[config.mk]
export PLATFORM = ihp-sg13g2
export DESIGN_NAME = cmp_serial2b
export DESIGN_NICKNAME = d
export VERILOG_FILES = /design/src/rtl/cmp_serial2b.sv
export SDC_FILE = /design/constraint.sdc
export NUM_CORES = 1
export LEC_CHECK = 0
export ABC_AREA = 1
export BUFFER_PORTS_ARGS = -buffer_cell sg13g2_buf_4
export CAP_MARGIN = 20
export CELL_PAD_IN_SITES_DETAIL_PLACEMENT = 0
export CELL_PAD_IN_SITES_GLOBAL_PLACEMENT = 1
export CORE_MARGIN = 22
export CORE_UTILIZATION = 42
export DETAILED_ROUTE_END_ITERATION = 7
export GPL_ROUTABILITY_DRIVEN = 0
export HOLD_SLACK_MARGIN = 0.1
export PLACE_DENSITY_LB_ADDON = 0.12
export RECOVER_POWER = 100
export SLEW_MARGIN = 20
export SYNTH_ARGS = -nofsm -noshare
export SYNTH_HDL_FRONTEND = slang
export SYNTH_SLANG_ARGS = --single-unit
[constraint.sdc]
create_clock -name clk -period 1.15 [get_ports clk]
set_clock_uncertainty 0.2 [all_clocks]
set_input_delay 0.0575 -clock clk [delete_from_list [all_inputs] [get_ports clk]]
set_output_delay 0.0575 -clock clk [all_outputs]
set_load 0.005 [all_outputs]
[src/rtl/cmp_serial2b.sv]
`default_nettype none
// ============================================================================
//  Module   : cmp_serial2b
//  Purpose  : Bit-serial unsigned magnitude comparator. Walks the operands
//             one 2-bit digit per clock, most significant digit first, and
//             latches the first digit position where they differ. After
//             DIGITS RUN cycles the eq/lt/gt flags are registered and a
//             one-cycle done pulse is produced.
//  Ports    : clk      - rising-edge clock
//             rst_n    - asynchronous active-low reset
//             start_i  - compare request, sampled only while idle
//             a_i/b_i  - operands, captured on the accepting edge
//             busy_o   - compare in progress
//             done_o   - one-cycle pulse, flags just updated
//             eq_o/lt_o/gt_o - result of the last completed compare
//  Revision : 1.0  initial release
// ============================================================================
module cmp_serial2b #(
   parameter int WIDTH = 8            // operand width, even and >= 2
) (
   input  logic             clk,
   input  logic             rst_n,
   input  logic             start_i,
   input  logic [WIDTH-1:0] a_i,
   input  logic [WIDTH-1:0] b_i,
   output logic             busy_o,
   output logic             done_o,
   output logic             eq_o,
   output logic             lt_o,
   output logic             gt_o
);

   localparam int DIGITS = WIDTH / 2;
   localparam int CNT_W  = (DIGITS > 1) ? $clog2(DIGITS) : 1;

   localparam logic [CNT_W-1:0] CNT_LOAD = CNT_W'(DIGITS - 1);
   localparam logic [CNT_W-1:0] CNT_ONE  = CNT_W'(1);
   localparam logic [CNT_W-1:0] CNT_ZERO = '0;

   localparam logic [0:0] S_IDLE = 1'b0;
   localparam logic [0:0] S_RUN  = 1'b1;

   // ------------------------------------------------------------------------
   // State
   // ------------------------------------------------------------------------
   logic [0:0]       state_q, state_d;
   logic [WIDTH-1:0] sa_q, sa_d;
   logic [WIDTH-1:0] sb_q, sb_d;
   logic [CNT_W-1:0] cnt_q, cnt_d;
   logic             dec_q, dec_d;   // a differing digit has been seen
   logic             dlt_q, dlt_d;   // at that digit, a < b
   logic             done_q, done_d;
   logic             eq_q, eq_d;
   logic             lt_q, lt_d;
   logic             gt_q, gt_d;

   // ------------------------------------------------------------------------
   // Digit slice: current top digit of each shift register
   // ------------------------------------------------------------------------
   logic [1:0]       w_da;
   logic [1:0]       w_db;
   logic             w_dec_next;
   logic             w_dlt_next;
   logic [WIDTH-1:0] w_sa_shl;
   logic [WIDTH-1:0] w_sb_shl;

   assign w_da = sa_q[WIDTH-1:WIDTH-2];
   assign w_db = sb_q[WIDTH-1:WIDTH-2];

   // Once decided, the decision is frozen; less significant digits cannot
   // overturn a difference found at a more significant position.
   assign w_dec_next = dec_q | (w_da != w_db);
   assign w_dlt_next = dec_q ? dlt_q : (w_da < w_db);

   // A 2-bit operand has nothing below its only digit, so the shifted value
   // is simply zero; the wide form would otherwise need an empty slice.
   generate
      if (WIDTH > 2) begin : g_shift_wide
         assign w_sa_shl = {sa_q[WIDTH-3:0], 2'b00};
         assign w_sb_shl = {sb_q[WIDTH-3:0], 2'b00};
      end else begin : g_shift_narrow
         assign w_sa_shl = '0;
         assign w_sb_shl = '0;
      end
   endgenerate

   // ------------------------------------------------------------------------
   // Next-state logic
   // ------------------------------------------------------------------------
   always_comb begin
      state_d = state_q;
      sa_d    = sa_q;
      sb_d    = sb_q;
      cnt_d   = cnt_q;
      dec_d   = dec_q;
      dlt_d   = dlt_q;
      done_d  = 1'b0;
      eq_d    = eq_q;
      lt_d    = lt_q;
      gt_d    = gt_q;

      case (state_q)
         S_IDLE: begin
            if (start_i) begin
               sa_d    = a_i;
               sb_d    = b_i;
               cnt_d   = CNT_LOAD;
               dec_d   = 1'b0;
               dlt_d   = 1'b0;
               state_d = S_RUN;
            end
         end

         S_RUN: begin
            dec_d = w_dec_next;
            dlt_d = w_dlt_next;
            sa_d  = w_sa_shl;
            sb_d  = w_sb_shl;
            cnt_d = cnt_q - CNT_ONE;
            if (cnt_q == CNT_ZERO) begin
               // Last digit: fold this cycle's digit into the result directly
               // so the flags land on the same edge as done.
               eq_d    = ~w_dec_next;
               lt_d    = w_dec_next & w_dlt_next;
               gt_d    = w_dec_next & ~w_dlt_next;
               done_d  = 1'b1;
               cnt_d   = CNT_ZERO;
               state_d = S_IDLE;
            end
         end

         default: begin
            state_d = S_IDLE;
         end
      endcase
   end

   // ------------------------------------------------------------------------
   // Registers
   // ------------------------------------------------------------------------
   always_ff @(posedge clk or negedge rst_n) begin
      if (!rst_n) begin
         state_q <= S_IDLE;
         sa_q    <= '0;
         sb_q    <= '0;
         cnt_q   <= '0;
         dec_q   <= 1'b0;
         dlt_q   <= 1'b0;
         done_q  <= 1'b0;
         eq_q    <= 1'b0;
         lt_q    <= 1'b0;
         gt_q    <= 1'b0;
      end else begin
         state_q <= state_d;
         sa_q    <= sa_d;
         sb_q    <= sb_d;
         cnt_q   <= cnt_d;
         dec_q   <= dec_d;
         dlt_q   <= dlt_d;
         done_q  <= done_d;
         eq_q    <= eq_d;
         lt_q    <= lt_d;
         gt_q    <= gt_d;
      end
   end

   // ------------------------------------------------------------------------
   // Outputs
   // ------------------------------------------------------------------------
   assign busy_o = (state_q == S_RUN);
   assign done_o = done_q;
   assign eq_o   = eq_q;
   assign lt_o   = lt_q;
   assign gt_o   = gt_q;

endmodule
`default_nettype wire

==> results of run 1 <==
## metal layers
metal / share of wire (%) / wire length (µm) / vias up
Metal1: - / - / 539
Metal2: 60 / 2270 / 392
Metal3: 39 / 1470 / 2
Metal4: 0.19 / 7 / 0
Metal5: 0 / 0 / -
## Yosys cell counts
| cell type | n | share of area, % |
|---|---|---|
| sg13g2_a21oi_1 | 4 | 1.8 |
| sg13g2_buf_1 | 1 | 0.35 |
| sg13g2_buf_8 | 2 | 2.3 |
| sg13g2_dfrbpq_1 | 25 | 60 |
| sg13g2_inv_1 | 10 | 2.7 |
| sg13g2_inv_2 | 2 | 0.71 |
| sg13g2_inv_4 | 1 | 0.53 |
| sg13g2_nand2_1 | 51 | 18 |
| sg13g2_nand3_1 | 14 | 6.2 |
| sg13g2_nor2_1 | 6 | 2.1 |
| sg13g2_nor2_2 | 3 | 1.6 |
| sg13g2_o21ai_1 | 9 | 4.0 |
## through the flow
step                hold slack, ns  setup WS (ns)  std cells  power [mW]
floorplan                  -0.0455          0.211        128        2.18
global placement            0.0319          0.158        157        2.43
detailed placement          0.0365          0.134        157        2.45
CTS                          0.101         0.0887        185        2.86
global route                 0.113         0.0316        185        2.97
finish                      0.0970          0.102        185        2.80
## final cells by class
cell class	instances	area share, %
inverters	13	2.78
repair buffers	52	25.8
clock buffers	5	2.59
multi-input cells	87	24.6
clock inverters	3	0.582
flip-flops and latches	25	43.6
## worst max path at each step
stage                                      to  slack, ns              from  cells after the start
final                     sa_q[7]$_DFFE_PN0P_       0.10             rst_n                      3
after CTS                 sa_q[1]$_DFFE_PN0P_       0.09           start_i                      6
after global routing      sa_q[0]$_DFFE_PN0P_       0.03           start_i                      6
after global placement      dlt_q$_DFFE_PN0P_       0.16  busy_o$_DFF_PN0_                      4
after detailed placement  sa_q[1]$_DFFE_PN0P_       0.13  busy_o$_DFF_PN0_                      4
after floorplan              gt_o$_DFFE_PN0P_       0.21  busy_o$_DFF_PN0_                      6
## worst max-delay path: stages
cell and delay [ns]:
sg13g2_dlygate4sd3_1 0.35, sg13g2_buf_1 0.19, sg13g2_buf_1 0.26
## timing repair
item	CTS	global route
setup buffers	0	0
setup endpoints to repair	0	0
hold buffers	20	0
hold endpoints to repair	34	0
## cells by family after synthesis
| logic type | count (synthesis) | share of synthesized area, % |
|---|---|---|
| AO/OA/AOI/OAI | 13 | 5.75 |
| buffers and inverters | 16 | 6.55 |
| flip-flops | 25 | 59.7 |
| AND/OR/NAND/NOR | 74 | 28.0 |
## power breakdown
part / switching [mW] / internal, mW
clock network: 0.184 / 0.168
logic: 0.350 / 0.326
registers: 0.128 / 1.64
## sequential cells by signal, summed over array words and instances (netlist names)
signal  flops
busy_o      1
gt_o        1
lt_o        1
sb_q        8
sa_q        8
eq_o        1
done_o      1
dlt_q       1
dec_q       1
cnt_q       2
==> impl_metrics.py, run 1 <==
metrics = {
    "status": {
        "status": "finished, final reports clean",
    },
    "global_route": {
        "grt_most_used_layer": "Metal2",
        "global_route.usage.metal3_pct": 6.70,
        "grtUsageTotal_pct": 4.65,
        "grt_start_max_net_pins": 9,
        "wire_length_of_the_first_global_routing_pass_mm": 6.47,
        "grt_util_metal4_pct": 0,
        "antenna_found_initial": 0,
        "grt_pass1_vias": 1005,
        "grt.overflow.total": 0,
        "global_route.usage.metal2_pct": 12.7,
    },
    "synth": {
        "post_synth_instance_area_mm2": 0.00205,
        "yosys_warnings": 1,
        "syn-mean-instance-area_um2": 16.0,
        "synthesis.nets": 147,
        "postSynthRegisterBits": 25,
        "fraction_of_the_yosys_area_taken_by_sequential_cells_pct": 59.7,
        "syn-instance-count": 128,
        "synth.lib_cells_used.distinct": 12,
    },
    "drt": {
        "drc": 0,
        "detail_route.first_pass.iterations": 3,
        "route.detailed.vias_per_inst": 5.04,
        "drt_first_iter_violations": 43,
        "drt-wirelength-per-cell_um": 20.3,
        "antenna_violating_nets_post_route": 0,
        "postRouteWirelength_mm": 3.75,
        "routed-via-count": 933,
    },
    "final_layout": {
        "final_util_pct": 59.3,
        "most_common_cell_after_layout_fill_and_taps_aside": "sg13g2_nand2_1",
        "area.growth.synth_to_final_pct": 36.9,
        "design_area_mm2": 0.00281,
        "layout.area.seq_mm2": 0.00122,
        "fill_cells": 265,
        "final_layout_size_suffix_gt1_share_pct": 16.2,
        "multiInputGateArea_um2": 691,
        "antenna-diode-count": 0,
        "layout.cells.most_common_list": "51 x sg13g2_nand2_1, 25 x sg13g2_dfrbpq_1, 22 x sg13g2_buf_4",
        "num-nets-final": 203,
    },
    "placement": {
        "place_hpwl_mm": 2.72,
        "numPortBuffers": 23,
        "placed_inst_area_mm2": 0.00240,
    },
    "die": {
        "num_rows": 18,
        "core_area_mm2": 0.00474,
        "initial_utilization_pct": 43.3,
        "floorplan.die_area_mm2": 0.0130,
        "num_io_pins": 24,
        "n_tap_cell": 0,
        "floorplan.die.width_um": 114,
        "chipHeight_um": 114,
    },
    "clock_network": {
        "cts_buffers": 5,
        "cts_resized": 0,
        "root_buffer": "sg13g2_buf_4",
        "cts-htree-levels": 2,
        "numClockSinks": 25,
        "worst_setup_hold_path_clk_slew_ns": 0.05,
        "tritoncts_clock_tree": "built",
        "clock_path_buffers": 2,
        "clock_latency_ns": 0.19,
    },
    "sta": {
        "timing_max_transition_violations_final": 0,
        "max_fanout_violation_count": 0,
        "tns_setup_ns": 0,
        "final_min_period_over_clock_period_pct": 91.1,
        "finalCriticalPeriod_ns": 1.05,
        "fmax_ghz": 0.954,
        "timing.slew.headroom_pct": 90.8,
        "final-hold-violation-count": 0,
        "grt_setup_unrepaired": "false",
        "finalSetupViolCount": 0,
        "timing_worst_slew_pin_value_ns": 0.230,
    },
    "power": {
        "power_density_mw_per_mm2": 998,
        "vdd_ir_drop_max_mv": 10.6,
        "static-leakage-power_nw": 138,
    },
    "run": {
        "cap_violations": 0,
    },
    "hold_path": {
        "min_path_type": "register to register",
        "worst_hold_path.num_cells": 2,
        "min_delay_startpoint": "sb_q[0]$_DFFE_PN0P_",
        "min_delay_worst_endpoint": "sb_q[0]$_DFFE_PN0P_",
    },
    "setup_path": {
        "critical_path.reg2reg.endpoint": "gt_o$_DFFE_PN0P_",
        "worst-endpoint-arrival_ns": 0.86,
        "r2r_slack_ns": 0.14,
        "critical_path_required_ns": 0.96,
        "cp-end-kind": "async pin",
        "regToRegStartpoint": "busy_o$_DFF_PN0_",
        "startpoint_type": "input pin",
        "timing.reg2reg.worst_path_depth": 6,
        "path_max_fanout": 8,
        "worstSetupPathType": "input pin to async pin",
    },
}
No activity file was read; power rests on OpenSTA's default activity.
==> inputs of run 2 (changes only) <==
Settings changed: CAP_MARGIN 20 to unset, CORE_UTILIZATION 42 to 38.
Clock period 1.15 ns to 0.9 ns, I/O delays scaled along.
==> impl_metrics.py, run 2 (synthesis gave the netlist of run 1 again) <==
metrics = {
    "setup_path": {
        "critical_path_required_ns": 0.74,
        "path_max_fanout": 8,
        "startpoint_type": "input pin",
        "timing.reg2reg.worst_path_depth": 6,
        "r2r_slack_ns": -0.04,
        "critical_path.reg2reg.endpoint": "lt_o$_DFFE_PN0P_",
        "worst-endpoint-arrival_ns": 0.79,
        "cp-end-kind": "async pin",
        "worstSetupPathType": "input pin to async pin",
        "regToRegStartpoint": "busy_o$_DFF_PN0_",
    },
    "die": {
        "num_rows": 19,
        "chipHeight_um": 117,
        "initial_utilization_pct": 39.1,
        "num_io_pins": 24,
        "n_tap_cell": 0,
        "floorplan.die.width_um": 117,
        "floorplan.die_area_mm2": 0.0138,
        "core_area_mm2": 0.00524,
    },
    "hold_path": {
        "min_delay_startpoint": "start_i",
        "min_path_type": "input pin to register",
        "min_delay_worst_endpoint": "cnt_q[0]$_DFFE_PN0P_",
        "worst_hold_path.num_cells": 3,
    },
    "sta": {
        "final_min_period_over_clock_period_pct": 106,
        "grt_setup_unrepaired": "true",
        "timing.hold.ws_ns": -0.107,
        "timing.final.ws_setup_ns": -0.0503,
        "timing.slew.headroom_pct": 91.9,
        "max_fanout_violation_count": 0,
        "finalSetupViolCount": 43,
        "tns_setup_ns": -1.43,
        "fmax_ghz": 1.05,
        "final-hold-violation-count": 9,
        "timing_worst_slew_pin_value_ns": 0.204,
        "timing_max_transition_violations_final": 0,
        "finalCriticalPeriod_ns": 0.950,
    },
    "final_layout": {
        "reg_top3": "sa_q (8), sb_q (8), cnt_q (2)",
        "fill_cells": 296,
        "final-instance-count-excl-fill": 202,
        "layout.cells.most_common_list": "48 x sg13g2_nand2_1, 26 x sg13g2_buf_4, 22 x sg13g2_dfrbpq_1",
        "area.growth.synth_to_final_pct": 47.2,
        "num-nets-final": 220,
        "final_layout_size_suffix_gt1_share_pct": 25.2,
        "most_common_cell_after_layout_fill_and_taps_aside": "sg13g2_nand2_1",
        "design_area_mm2": 0.00302,
        "antenna-diode-count": 0,
    },
    "run": {
        "cap_violations": 0,
    },
    "clock_network": {
        "clock_latency_ns": 0.19,
        "cts_buffers": 5,
        "tritoncts_clock_tree": "built",
        "root_buffer": "sg13g2_buf_4",
        "numClockSinks": 25,
        "cts-htree-levels": 2,
        "cts-hold-fix-buffers": 17,
        "clock_path_buffers": 2,
        "worst_setup_hold_path_clk_slew_ns": 0.05,
    },
    "global_route": {
        "grt_pass1_vias": 1150,
        "grt_start_max_net_pins": 9,
        "grt.overflow.total": 0,
        "grtUsageTotal_pct": 4.25,
        "wire_length_of_the_first_global_routing_pass_mm": 6.52,
        "antenna_found_initial": 0,
    },
    "power": {
        "power_density_mw_per_mm2": 1300,
        "static-leakage-power_nw": 159,
        "vdd_ir_drop_max_mv": 8.27,
    },
    "drt": {
        "detail_route.first_pass.iterations": 4,
        "route.detailed.vias_per_inst": 4.93,
        "drt_first_iter_violations": 23,
        "drt-wirelength-per-cell_um": 19.2,
        "antenna_violating_nets_post_route": 0,
        "drc": 0,
        "metal4_wirelength_um": 24,
        "routedLengthmetal2_mm": 2.23,
        "highest-signal-layer": "Metal4",
        "wl_metal3_mm": 1.63,
        "routed-via-count": 995,
        "postRouteWirelength_mm": 3.88,
    },
    "placement": {
        "post-place-ws_ns": -0.0366,
        "numPortBuffers": 23,
        "placedCellCount": 168,
        "placed_inst_area_mm2": 0.00251,
        "place_hpwl_mm": 2.90,
    },
    "status": {
        "status": "finished with violations",
        "violations": "hold timing, setup timing",
    },
}
run 2: area by class of cell:
class / instances / area [µm²] / share of cell area, %
Inverter: 13 / 85.3 / 2.83
Clock inverter: 3 / 16.3 / 0.541
Clock buffer: 5 / 72.6 / 2.41
Sequential cell: 25 / 1230 / 40.8
Timing Repair Buffer: 69 / 896 / 29.7
Multi-Input combinational cell: 87 / 717 / 23.8
run 2: per-layer routing:
| metal | global-route usage, % | vias up |
|---|---|---|
| Metal2 | 10.9 | 422 |
| Metal1 | - | 567 |
| Metal3 | 6.67 | 6 |
| Metal4 | 0 | 0 |
| Metal5 | 0 | - |
run 2: critical path: stages:
cell	delay [ns]
sg13g2_dlygate4sd3_1	0.34
sg13g2_buf_1	0.19
sg13g2_buf_2	0.21
run 2: report_power, final:
part           switching (mW)  internal [mW]  total, mW
Clock                   0.244          0.215      0.459
Combinational           0.558          0.627       1.19
Sequential              0.164           2.11       2.27
Total                   0.965           2.95       3.92
run 2: worst max path at each step:
stage / from / to / slack [ns] / cells past startpoint
final: rst_n / sa_q[5]$_DFFE_PN0P_ / -0.05 / 3
after global placement: busy_o$_DFF_PN0_ / gt_o$_DFFE_PN0P_ / -0.02 / 6
after global routing: busy_o$_DFF_PN0_ / lt_o$_DFFE_PN0P_ / -0.11 / 6
after CTS: busy_o$_DFF_PN0_ / gt_o$_DFFE_PN0P_ / -0.05 / 6
after detailed placement: busy_o$_DFF_PN0_ / gt_o$_DFFE_PN0P_ / -0.04 / 6
after floorplan: busy_o$_DFF_PN0_ / gt_o$_DFFE_PN0P_ / 0.005 / 6
run 2: through the flow:
stage | power [mW] | util [%]
after floorplan | 2.79 | -
after CTS | 3.85 | 56.3
after detailed placement | 3.26 | 47.9
after global placement | 3.24 | 47.9
after global routing | 4.15 | 57.6
final | 3.92 | 57.6
run 2: repair_timing:
item,in CTS,in global routing
pin swaps,3,4
setup buffers,8,3
setup endpoints to repair,13,25
hold endpoints to repair,46,21
resized for setup,3,16
